## src/rtl/apb_pkg.sv

```systemverilog
// Shared types and default widths for the APB master bridge and its helpers.
// Widths default to the apb_slave neighbour so the two drop together without overrides.
package apb_pkg;

   localparam int DEFAULT_A_WIDTH = 8;
   localparam int DEFAULT_D_WIDTH = 8;
   localparam int DEFAULT_TIMEOUT = 16;

   typedef enum logic [1:0] {
      IDLE   = 2'd0,
      SETUP  = 2'd1,
      ACCESS = 2'd2
   } apb_mst_state_e;

endpackage

```

## src/rtl/apb_wait_timer.sv

```systemverilog
// Saturating wait-state counter; expired_o flags the increment that reaches TIMEOUT.
// TIMEOUT of zero disables expiry and freezes the counter at zero.
module apb_wait_timer #(
   parameter int TIMEOUT = 16
) (
   input  logic clk_i,
   input  logic rst_i,
   input  logic clear_i,
   input  logic inc_i,
   output logic expired_o
);

   localparam int CW = (TIMEOUT > 0) ? $clog2(TIMEOUT + 1) : 1;
   localparam logic [CW-1:0] LIMIT = CW'(TIMEOUT);

   logic [CW-1:0] count_q;
   logic [CW-1:0] count_d;

   // Saturate at LIMIT so a slave that ignores the abort can never wrap the count.
   always_comb begin
      count_d = count_q;
      if (clear_i) begin
         count_d = '0;
      end else if (inc_i && (count_q != LIMIT)) begin
         count_d = count_q + CW'(1);
      end
   end

   always_ff @(posedge clk_i) begin
      if (rst_i) begin
         count_q <= '0;
      end else begin
         count_q <= count_d;
      end
   end

   assign expired_o = (TIMEOUT != 0) && inc_i && (count_d == LIMIT);

endmodule

```

## src/rtl/apb_master_bridge.sv

```systemverilog
// Turns single-beat valid/ready commands into APB SETUP/ACCESS transfers and returns
// a one-cycle registered response; a wait-state timer aborts transfers to a hung slave.
module apb_master_bridge
   import apb_pkg::*;
#(
   parameter int A_WIDTH = DEFAULT_A_WIDTH,
   parameter int D_WIDTH = DEFAULT_D_WIDTH,
   parameter int TIMEOUT = DEFAULT_TIMEOUT
) (
   input  logic               p_clk,
   input  logic               p_rst,
   input  logic               cmd_valid,
   output logic               cmd_ready,
   input  logic               cmd_write,
   input  logic [A_WIDTH-1:0] cmd_addr,
   input  logic [D_WIDTH-1:0] cmd_wdata,
   output logic               rsp_valid,
   output logic [D_WIDTH-1:0] rsp_rdata,
   output logic               rsp_err,
   output logic               rsp_timeout,
   output logic               p_sel,
   output logic               p_enable,
   output logic               p_write,
   output logic [A_WIDTH-1:0] p_addr,
   output logic [D_WIDTH-1:0] wr_data,
   input  logic [D_WIDTH-1:0] rd_data,
   input  logic               p_ready,
   input  logic               p_slverr
);

   apb_mst_state_e state_q, state_d;

   logic               write_q, write_d;
   logic [A_WIDTH-1:0] addr_q, addr_d;
   logic [D_WIDTH-1:0] wdata_q, wdata_d;

   logic               rsp_valid_q, rsp_valid_d;
   logic [D_WIDTH-1:0] rsp_rdata_q, rsp_rdata_d;
   logic               rsp_err_q, rsp_err_d;
   logic               rsp_timeout_q, rsp_timeout_d;

   logic timer_clear;
   logic timer_inc;
   logic timer_expired;

   apb_wait_timer #(
      .TIMEOUT (TIMEOUT)
   ) u_wait_timer (
      .clk_i     (p_clk),
      .rst_i     (p_rst),
      .clear_i   (timer_clear),
      .inc_i     (timer_inc),
      .expired_o (timer_expired)
   );

   // Response fields hold between transfers; only rsp_valid defaults low each cycle.
   always_comb begin
      state_d       = state_q;
      write_d       = write_q;
      addr_d        = addr_q;
      wdata_d       = wdata_q;
      rsp_valid_d   = 1'b0;
      rsp_rdata_d   = rsp_rdata_q;
      rsp_err_d     = rsp_err_q;
      rsp_timeout_d = rsp_timeout_q;
      timer_clear   = 1'b0;
      timer_inc     = 1'b0;
      cmd_ready     = 1'b0;
      p_sel         = 1'b0;
      p_enable      = 1'b0;

      unique case (state_q)
         IDLE: begin
            cmd_ready = 1'b1;
            if (cmd_valid) begin
               write_d     = cmd_write;
               addr_d      = cmd_addr;
               wdata_d     = cmd_write ? cmd_wdata : '0;
               timer_clear = 1'b1;
               state_d     = SETUP;
            end
         end
         SETUP: begin
            p_sel   = 1'b1;
            state_d = ACCESS;
         end
         ACCESS: begin
            p_sel    = 1'b1;
            p_enable = 1'b1;
            if (p_ready) begin
               rsp_valid_d   = 1'b1;
               rsp_err_d     = p_slverr;
               rsp_timeout_d = 1'b0;
               rsp_rdata_d   = write_q ? '0 : rd_data;
               state_d       = IDLE;
            end else begin
               timer_inc = 1'b1;
               if (timer_expired) begin
                  rsp_valid_d   = 1'b1;
                  rsp_err_d     = 1'b1;
                  rsp_timeout_d = 1'b1;
                  rsp_rdata_d   = '0;
                  state_d       = IDLE;
               end
            end
         end
         default: state_d = IDLE;
      endcase
   end

   always_ff @(posedge p_clk) begin
      if (p_rst) begin
         state_q       <= IDLE;
         write_q       <= 1'b0;
         addr_q        <= '0;
         wdata_q       <= '0;
         rsp_valid_q   <= 1'b0;
         rsp_rdata_q   <= '0;
         rsp_err_q     <= 1'b0;
         rsp_timeout_q <= 1'b0;
      end else begin
         state_q       <= state_d;
         write_q       <= write_d;
         addr_q        <= addr_d;
         wdata_q       <= wdata_d;
         rsp_valid_q   <= rsp_valid_d;
         rsp_rdata_q   <= rsp_rdata_d;
         rsp_err_q     <= rsp_err_d;
         rsp_timeout_q <= rsp_timeout_d;
      end
   end

   assign p_write     = write_q;
   assign p_addr      = addr_q;
   assign wr_data     = wdata_q;
   assign rsp_valid   = rsp_valid_q;
   assign rsp_rdata   = rsp_rdata_q;
   assign rsp_err     = rsp_err_q;
   assign rsp_timeout = rsp_timeout_q;

endmodule

```

## config.mk

```make
export PLATFORM = ihp-sg13g2
export DESIGN_NAME = apb_master_bridge
export DESIGN_NICKNAME = d
export VERILOG_FILES = /design/src/rtl/apb_pkg.sv /design/src/rtl/apb_wait_timer.sv /design/src/rtl/apb_master_bridge.sv
export SDC_FILE = /design/constraint.sdc
export NUM_CORES = 1
export LEC_CHECK = 0
export BUFFER_PORTS_ARGS = -buffer_cell sg13g2_buf_2
export CAP_MARGIN = 30
export CORE_ASPECT_RATIO = 1.1
export CORE_MARGIN = 20
export CORE_UTILIZATION = 54
export CTS_CLUSTER_SIZE = 8
export DETAILED_ROUTE_END_ITERATION = 12
export GPL_TIMING_DRIVEN = 0
export PLACE_DENSITY_LB_ADDON = 0.12
export SYNTH_ARGS = -nofsm -noshare
export SYNTH_HDL_FRONTEND = slang
export SYNTH_SLANG_ARGS = --single-unit
```

## constraint.sdc

```tcl
create_clock -name p_clk -period 2.9 [get_ports p_clk]
set_input_delay 0.29 -clock p_clk [delete_from_list [all_inputs] [get_ports p_clk]]
set_output_delay 0.29 -clock p_clk [all_outputs]
set_load 0.03 [all_outputs]
```

==> impl_results.md, run 1 <==
* Status: completed
* LEAKAGE at between 80 and 90 nW
* Actual transition at the worst max-transition pin at roughly 0.37 ns
* Synth top area cells: dfrbpq_1, nand2_1, a21oi_1, a21o_1, and2_1
* H-tree depth at 3
* Fraction of layout cells with a size suffix above 1 at 0.285
* Final wirelength at between 6000 and 7000 microns
* Sequential-to-total area share from yosys stat at 0.596
* Combinational Power Share at 0.091
* Internal power at between 0.8 and 0.9 mW
* IR drop worst, VDD at roughly 3400 uV
* Initial antenna violation count at 0
* Vias in the first global route at 1448
* P per Cell Area at around 260 nW/um^2
* Post-synth top flop: dfrbpq_1
* Post-CTS Setup Bufs at 0
* Compound-gate portion of the synthesized area at 0.114
* DR iter-0 viols at roughly 110
* Clock Latency Late Sink at about 0.22 ns
* CTS Buf Count at 9
* Max-fanout violation count at 0
* Clock network fraction of design power at 0.232
* Global placement routability congestion at ~0.52
* Synth unique cells at 25
* CTS Sinks at 35
* Setup crit start kind: flip-flop
* Cell count after synthesis at between 150 and 200
* Final Hold Fails at 0
* Area Growth Syn to Fin at 35.0%
* Clock skew at 0.00194 ns
* Clock tree buffer depth at 2
* CTS tree: built
* Max Clk Rate at approximately 750 MHz
* Routed Antenna Nets at 0
* Tapcells at 0
* Synth area leader: dfrbpq_1
* Die Width at approximately 110 microns
* RSZ-0062 raised after global routing: false
* Num rows at 19
* Psw at around 0.18 mW
* Placed cell areas at ~3700 sq um
* Relative slew margins at 0.852
* Synthesized area per cell at between 15 and 20 sq um
* Worst Path Required at ~2.6 ns
* Clk pin slew, worst setup/hold paths at roughly 0.040 ns
* Layout Nets at 301
* Commonest cells post-synth: dfrbpq_1, nand2_1, a21oi_1, and2_1, nand3_1
* Global-route wire length before repair at 9750 microns
* Critical Path Sink Type: primary output
* Post-synthesis simple-gate area fraction at 0.229
* Hold crit path type: in -> reg
* I/O pins at just over 60
* Root Buffer: buf_4
* GRT Total Usage at 0.0699
* Max_cap viols at 0
* Core ar. at 4960 sq um
* Worst path arrival time at between 1 and 1.5 ns
* Synth warn at 1
* Post-synth top area share at 0.596
* Switching Share at 0.176
* Wl on Metal2 at around 3500 microns
* CTS Hold Bufs at 0
* Final setup viols at 0
* Multiplexer share of the synthesized area at 0
* Design Area, Final at between 3000 and 4000 sq um
* Post-DP HPWL at just over 5000 microns
* Largest net degree at the start of global routing at 9
* Seq cells post-synth at 35
* Metal4 WL at 121 microns
* Via/cell ratio at ~5
* Avg WL per Cell at 22.6 microns
* Post-synthesis xor/xnor area fraction at 0.0202
* Multi-input logic area at 1040 sq um
* Drt pass-1 iters at 4
* Fillers at between 200 and 250
* Die height at 117 microns
* Routed via count at 1367
* Metal3 wire length at ~2600 microns
* Gr ovfl total at 0
* Kind of critical path: reg -> out
* Fin crit share at 0.462
* Fin crit period at 1.34 ns
* Register Area at 1710 sq um
* Max Slew Vio Count at 0
* Total negative slack at 0 ns
* PortBufs at 59
* Flop pwr share at 0.677
* Largest family of logic cells by synthesized area: simple AND/OR/NAND/NOR gates
* Die ar. at ~13000 sq um
* Mapped Area at around 2900 sq um
* Critical path peak fanout at 8
* Initial core utilization at 0.579
* Count leader, synth: dfrbpq_1
* Residual DRC at 0
* Ant. Diodes at 0
* CTS-repair resized insts at 0
-- power groups by stage --
stage	logic, mW	registers (mW)	clock network, mW
after floorplan	0.0367	0.698	0
after global placement	0.0853	0.685	0
after detailed placement	0.0911	0.686	0
after CTS	0.0914	0.678	0.237
after global routing	0.0999	0.679	0.256
final	0.0911	0.678	0.232
-- cell usage in the layout (no fill, tap or decap), types with 2 or more instances in the layout --
cell,netlist,routed
and2_1,9,9
xnor2_1,3,3
nor4_2,2,2
buf_4,0,9
inv_1,6,11
nand2_1,29,29
a21oi_1,18,18
nor3_1,8,8
buf_2,2,61
dfrbpq_1,35,35
tiehi,1,35
nand2b_1,2,2
a21o_1,8,8
buf_1,5,14
nor4_1,4,4
or4_2,2,2
o21ai_1,2,2
nor2_1,4,4
a221oi_1,3,3
nand3_1,9,9
-- cells by family after synthesis --
family          Yosys count
buf+inv                  14
other cells               1
simple gates             73
xor+xnor                  4
flops                    35
compound gates           31
-- routing by layer --
layer / vias up / share of wire / track usage
Metal2: 581 / 0.56 / 0.188
Metal3: 23 / 0.42 / 0.103
Metal4: 0 / 0.020 / 0
Metal5: - / 0 / 0
Metal1: 763 / - / -
-- path summary, 6_finish.rpt --
check,cells after the start,start,slack [ns],end
max reg2reg,6,state_q[0],1.58,rsp_rdata[1]
max,5,state_q[0],1.56,p_enable
min reg2reg,2,wr_data[0],0.30,wr_data[0]
min,3,cmd_addr[1],0.24,p_addr[1]
-- final cells by class --
class,count,area share
flip-flops and latches,35,0.442
repair buffers,68,0.155
clock buffers,9,0.0337
tie cells,35,0.0655
inverters,6,0.00842
multi-input cells,108,0.269
clock inverters,5,0.00701
plain buffers,8,0.0201
-- critical path: stages, from the launching register on --
cell and delay (ns):
dfrbpq_1 0.19, nand2b_2 0.14, buf_8 0.09, buf_1 0.15
inv_1 0.12, buf_2 0.14
-- stage by stage --
step | setup slack [ns] | hold slack, ns | power [mW] | instances | utilization
after global placement | 1.69 | 0.283 | 0.770 | 251 | 0.737
final | 1.56 | 0.239 | 1.00 | 274 | 0.782
after detailed placement | 1.59 | 0.286 | 0.777 | 260 | 0.750
after floorplan | 1.85 | 0.300 | 0.735 | 192 | -
after global routing | 1.46 | 0.226 | 1.03 | 274 | 0.782
after CTS | 1.57 | 0.233 | 1.01 | 274 | 0.782
-- registers in the layout, indices dropped and copies added (netlist names) --
| register | count |
|---|---|
| p_addr | 8 |
| rsp_rdata | 8 |
| wr_data | 8 |
| u_wait_timer.count_q | 5 |
| state_q | 2 |
| p_write | 1 |
| rsp_err | 1 |
| rsp_timeout | 1 |
| rsp_valid | 1 |
(Power assumes the default switching activity.)
==> inputs of run 2 (changes only) <==
Settings changed: ABC_AREA from default to 1, CORE_UTILIZATION 54 to 50.
Clock period 2.9 ns to 1.35 ns, I/O delays scaled along.
==> impl_results.md, run 2 <==
* Status: finished, violations left
* Violated checks: setup timing
* Max-fanout violation count at 0 (unchanged)
* Fin worst setup slack at -0.270 ns (-1.83 ns)
* Hold crit path type: in -> reg
* Commonest non-fill, non-tap cell in the layout: buf_2
* Tot Pwr at 2.21 mW (+120%)
* Count leader, synth: nand2_1
* Synth top area cells: dfrbpq_1, nand2_1, nor2_1, o21ai_1, nand3_1
* Actual transition at the worst max-transition pin at 0.309 ns (-0.0622 ns)
* LEAKAGE at 102 nW (+17%)
* Num rows at 20 (+1)
* Die ar. at 13500 sq um (+6.1%)
* Synthesized area per cell at 15.5 sq um (-15%)
* Hold_ws at 0.0565 ns (-0.182 ns)
* Commonest cells after routing, fill and taps aside: buf_2, nand2_1, tiehi, dfrbpq_1
* H-tree depth at 3 (unchanged)
* Initial core utilization at 0.532 (-0.0472)
* Synth unique cells at 17 (-32%)
* Clock Latency Late Sink at 0.22 ns (about the same)
* Root Buffer: buf_4
* Clock skew at 0.00867 ns (+0.00673 ns)
* Commonest cells post-synth: nand2_1, dfrbpq_1, nor2_1, inv_1, o21ai_1
* CTS Buf Count at 9 (unchanged)
* Die Width at 113 microns (+2.9%)
* IR drop worst, VDD at 5430 uV (+60%)
* Global placement routability congestion at 0.536 (+3.0%)
* Final wirelength at 6990 microns (+13%)
* DR iter-0 viols at 103 (-3.7%)
* Clock tree buffer depth at 2 (unchanged)
* Inst Count DP at 290 (+12%)
* Kind of critical path: reg -> reg
* Global-route wire length before repair at 10500 microns (+7.5%)
* Worst Path Required at 1.45 ns (-1.16 ns)
* Synth area leader: dfrbpq_1
* Residual DRC at 0 (unchanged)
* Critical path peak fanout at 8 (unchanged)
* Post-synth top flop: dfrbpq_1
* Post-DP HPWL at 5080 microns (about the same)
* Fin crit period at ~1.6 ns
* Setup crit start kind: flip-flop
* Post-synth top area share at 0.588 (-0.00816)
* Initial antenna violation count at 0 (unchanged)
* PortBufs at 59 (unchanged)
* Largest net degree at the start of global routing at 9 (unchanged)
* Fraction of layout cells with a size suffix above 1 at 0.324 (+0.0395)
* Die height at 120 microns (+3.0%)
* RSZ-0062 raised after global routing: true
* Routed Antenna Nets at 0 (unchanged)
* Mapped Area at 2920 sq um (+1.4%)
* Relative slew margins at 0.877 (+0.0248)
* CTS tree: built
* Final setup viols at 12 (+12)
* Non-filler cells, final at 327 (+19%)
* Area Growth Syn to Fin at 45.6%
* Via/cell ratio at 4.94 (-0.95%)
* Cell count after synthesis at 188 (+19%)
* I/O pins at 61 (unchanged)
* Vias in the first global route at 1619 (+12%)
* Core ar. at 5480 sq um (+10%)
* Max_cap viols at 0 (unchanged)
* Seq cells post-synth at 35 (unchanged)
* Placed cell areas at 3770 sq um (+1.2%)
* Avg WL per Cell at 21.4 microns (-5.3%)
* Worst path arrival time at 1.72 ns (+0.67 ns)
* Clk pin slew, worst setup/hold paths at 0.05 ns (about the same)
* CTS Sinks at 35 (unchanged)
* Gr ovfl total at 0 (unchanged)
* GRT Total Usage at 0.0730 (+0.00305)
* Design Area, Final at 4240 sq um (+9.4%)
* P per Cell Area at 520 nW/um^2 (+100%)
* Max Clk Rate at 617 MHz
* Ant. Diodes at 0 (unchanged)
* Routed via count at 1616 (+18%)
* Max Slew Vio Count at 0 (unchanged)
* Fin crit share at 1.20
* Drt pass-1 iters at 4 (unchanged)
* Final Hold Fails at 0 (unchanged)
* Tapcells at 0 (unchanged)
* Critical Path Sink Type: flip-flop
* Sequential-to-total area share from yosys stat at 0.588 (-0.00816)
* Synth warn at 1 (unchanged)
* Layout Nets at 354 (+18%)
run 2: power by group:
| part | internal [mW] | switching, mW |
|---|---|---|
| combinational | 0.0873 | 0.142 |
| sequential | 1.45 | 0.0150 |
| clock | 0.256 | 0.255 |
run 2: path summary, 6_finish.rpt:
path / slack, ns / start / depth (start not counted) / end
worst max-delay path: -0.27 / state_q[1] / 16 / rsp_rdata[2]
worst min-delay path: 0.06 / p_rst / 2 / state_q[1]
worst max register to register: -0.27 / state_q[1] / 16 / rsp_rdata[2]
worst min register to register: 0.29 / wr_data[5] / 2 / wr_data[5]
run 2: critical path: stages, from the launching register on:
cell      delay [ns]
dfrbpq_2        0.20
inv_4           0.03
nor3_2          0.11
nand3_1         0.14
nor2b_2         0.11
buf_1           0.10
nand3_1         0.10
nand2_1         0.08
nor2b_2         0.04
nand3_1         0.08
nand2_2         0.08
buf_8           0.10
nand2_2         0.05
inv_4           0.04
buf_16          0.08
nor2_2          0.08
nor2_2          0.07
run 2: metal layers:
metal	routed length, microns	vias up	part of all wire	track usage
Metal5	0	-	0	0
Metal3	2900	66	0.41	0.105
Metal4	413	0	0.059	0.00868
Metal1	-	849	-	-
Metal2	3680	701	0.53	0.190
run 2: area by class of cell:
cell class | count | area, sq um
sequential | 35 | 1730
fill | 260 | 1240
inverter | 26 | 158
clock buffer | 9 | 131
clock inverter | 5 | 27.2
timing repair buffer | 91 | 846
buffer | 3 | 21.8
tie | 35 | 254
multi-input combinational | 123 | 1080
run 2: stage by stage:
stage          utilization  worst slack, ns  TNS [ns]
2_1_floorplan            -           0.0106         0
3_3_place_gp         0.676           -0.205     -2.75
3_5_place_dp         0.688           -0.543     -4.76
4_1_cts              0.744          -0.0924    -0.738
5_1_grt              0.775           -0.353     -3.36
6_report             0.775           -0.270     -2.18
run 2: cells by family (layout without fill, tap and decap cells):
logic type                after synthesis  after routing  synth area share
AOI/OAI and AO/OA                      20             20            0.0622
xor gates and xnor gates                3              3            0.0149
buffers and inverters                  29            134            0.0597
DFF                                    35             35             0.588
other                                   1             35           0.00249
and+or+nand+nor                       100            100             0.273
run 2: what timing repair did:
action                     CTS  global route
hold buffers                 0             0
resized for setup           11            24
pin swaps                   11            11
setup buffers               15            12
setup endpoints to repair   12            21
==> inputs of run 3 (changes only) <==
Settings changed: ABC_AREA 1 to 0.
==> impl_results.md, run 3 (synthesis results as in run 1) <==
* Status: completed
* CTS Hold Bufs at 0 (unchanged)
* Metal4 WL at 167 microns (-60%)
* Area Growth Syn to Fin at 35.8%
* Core ar. at 5440 sq um (-0.66%)
* H-tree depth at 3 (unchanged)
* Clock skew at 0.00449 ns (-0.00417 ns)
* Root Buffer: buf_4
* Final wirelength at 6000 microns (-14%)
* Largest net degree at the start of global routing at 9 (unchanged)
* Critical path cell sequence: nor2_1, nand2_2, buf_1, buf_1, buf_1, nand2_1, a21oi_1
* Fin crit period at 1.21 ns (-0.413 ns)
* Max Slew Vio Count at 0 (unchanged)
* CTS Buf Count at 9 (unchanged)
* Cell family with most CP delay: buffers and inverters
* Fin util at 0.717 (-0.0572)
* Worst path arrival time at 1.29 ns (-0.43 ns)
* DR top layer: Metal4
* Fraction of layout cells with a size suffix above 1 at 0.287 (-0.0369)
* Num rows at 20 (unchanged)
* Max Clk Rate at 829 MHz (+34%)
* Kind of critical path: reg -> reg
* Initial antenna violation count at 0 (unchanged)
* Global placement routability congestion at 0.531 (-1.0%)
* CTS-repair resized insts at 0 (-11)
* GRT Total Usage at 0.0646 (-0.00831)
* DR iter-0 viols at 78 (-24%)
* PortBufs at 59 (unchanged)
* Avg WL per Cell at 21.8 microns (+2.1%)
* Slowest cell on crit path: dfrbpq_1
* Final Hold Fails at 0 (unchanged)
* Clock Latency Late Sink at 0.22 ns (about the same)
* Clock tree buffer depth at 2 (unchanged)
* Fillers at 261 (+0.38%)
* Post-DP HPWL at 4970 microns (-2.1%)
* Commonest non-fill, non-tap cell in the layout: buf_2
* I/O pins at 61 (unchanged)
* Wl on Metal2 at 3290 microns (-11%)
* CTS tree: built
* Via/cell ratio at 5.03 (+1.8%)
* Routed via count at 1383 (-14%)
* CTS Sinks at 35 (unchanged)
* Worst path bufs/invs at 3 (-2)
* Total negative slack at 0 ns (+2.18 ns)
* Metal3 wire length at 2540 microns (-12%)
* Setup crit start kind: flip-flop
* Die Width at 112 microns (-0.44%)
* Commonest cells after routing, fill and taps aside: buf_2, dfrbpq_1, tiehi, nand2_1, a21oi_1
* Largest stage delay on the critical path at 0.20 ns (about the same)
* Ant. Diodes at 0 (unchanged)
* Clk pin slew, worst setup/hold paths at 0.04 ns (about the same)
* Die ar. at 13400 sq um (-0.90%)
* Critical Path Sink Type: flip-flop
* Most frequent CP cell: buf_1
* Max_cap viols at 0 (unchanged)
* Vias in the first global route at 1446 (-11%)
* Tot Pwr at 2.15 mW (-2.8%)
* Residual DRC at 0 (unchanged)
* Routed Antenna Nets at 0 (unchanged)
* LEAKAGE at 117 nW (+15%)
* Gr ovfl total at 0 (unchanged)
* Tapcells at 0 (unchanged)
* Max-fanout violation count at 0 (unchanged)
* Worst Path Required at 1.44 ns (about the same)
* RSZ-0062 raised after global routing: false
* Layout Nets at 302 (-15%)
* IR drop worst, VDD at 4700 uV (-13%)
* P per Cell Area at 550 nW/um^2 (+5.7%)
* Fin crit share at 0.894 (-0.306)
* Final setup viols at 0 (-12)
* Initial core utilization at 0.528 (-0.00379)
* Drt pass-1 iters at 4 (unchanged)
* Global-route wire length before repair at 9140 microns (-13%)
* Die height at 120 microns (-0.46%)
* Critical path peak fanout at 8 (unchanged)
* Hold crit path type: in -> reg
* Relative slew margins at 0.871 (-0.00565)
* Actual transition at the worst max-transition pin at 0.323 ns (+0.0142 ns)
==> run 3: changes by cell type in the layout (fill, tap and decap cells not counted), sizes merged, moves of 8 or more <==
cell,before,now
a21o,0,8
a21oi,3,18
buf,103,86
inv,31,11
nand2,45,30
nor2,29,5
o21ai,17,2
==> run 3: path summary, 6_finish.rpt <==
| path | startpoint | endpoint | slack [ns] | cells past startpoint |
|---|---|---|---|---|
| hold reg to reg | wr_data[0] | wr_data[0] | 0.30 | 2 |
| hold / removal | cmd_addr[1] | p_addr[1] | 0.09 | 3 |
| setup / recovery | state_q[1] | wr_data[4] | 0.14 | 7 |
| setup reg to reg | state_q[1] | wr_data[4] | 0.14 | 7 |
==> run 3: metal layers <==
metal	up-vias	track usage
Metal2	598	0.173
Metal4	0	0
Metal5	-	0
Metal3	23	0.0961
Metal1	762	-
==> run 3: repair_timing <==
item | 4_1_cts | 5_1_grt
hold endpoints to repair | 0 | 0
setup buffers | 0 | 1
setup endpoints to repair | 0 | 8
==> run 3: stage by stage <==
step           area (sq um)  worst slack (ns)  cells  hold slack [ns]
2_1_floorplan          3120             0.304    192            0.221
3_3_place_gp           3660             0.271    251            0.284
3_5_place_dp           3720            0.0597    260            0.288
4_1_cts                3880            0.0390    274           0.0779
5_1_grt                3900            0.0242    275           0.0666
6_report               3900             0.143    275           0.0877
==> run 3: tightest hold or removal path, cell delays in order <==
cell and delay (ns):
buf_2 0.06, nand2_1 0.03, a21oi_1 0.05
==> run 3: power breakdown <==
part / switching (mW) / internal, mW
clock: 0.237 / 0.255
sequential: 0.0119 / 1.44
combinational: 0.122 / 0.0760
==> run 3: area by class of cell <==
| cell class | count | area (sq um) | share of cell area |
|---|---|---|---|
| Clock inverter | 5 | 27.2 | 0.00697 |
| Timing Repair Buffer | 69 | 624 | 0.160 |
| Sequential cell | 35 | 1710 | 0.439 |
| Multi-Input combinational cell | 108 | 1040 | 0.267 |
| Clock buffer | 9 | 131 | 0.0335 |
| Inverter | 6 | 32.7 | 0.00836 |
| Tie cell | 35 | 254 | 0.0651 |
| Buffer | 8 | 78.0 | 0.0200 |
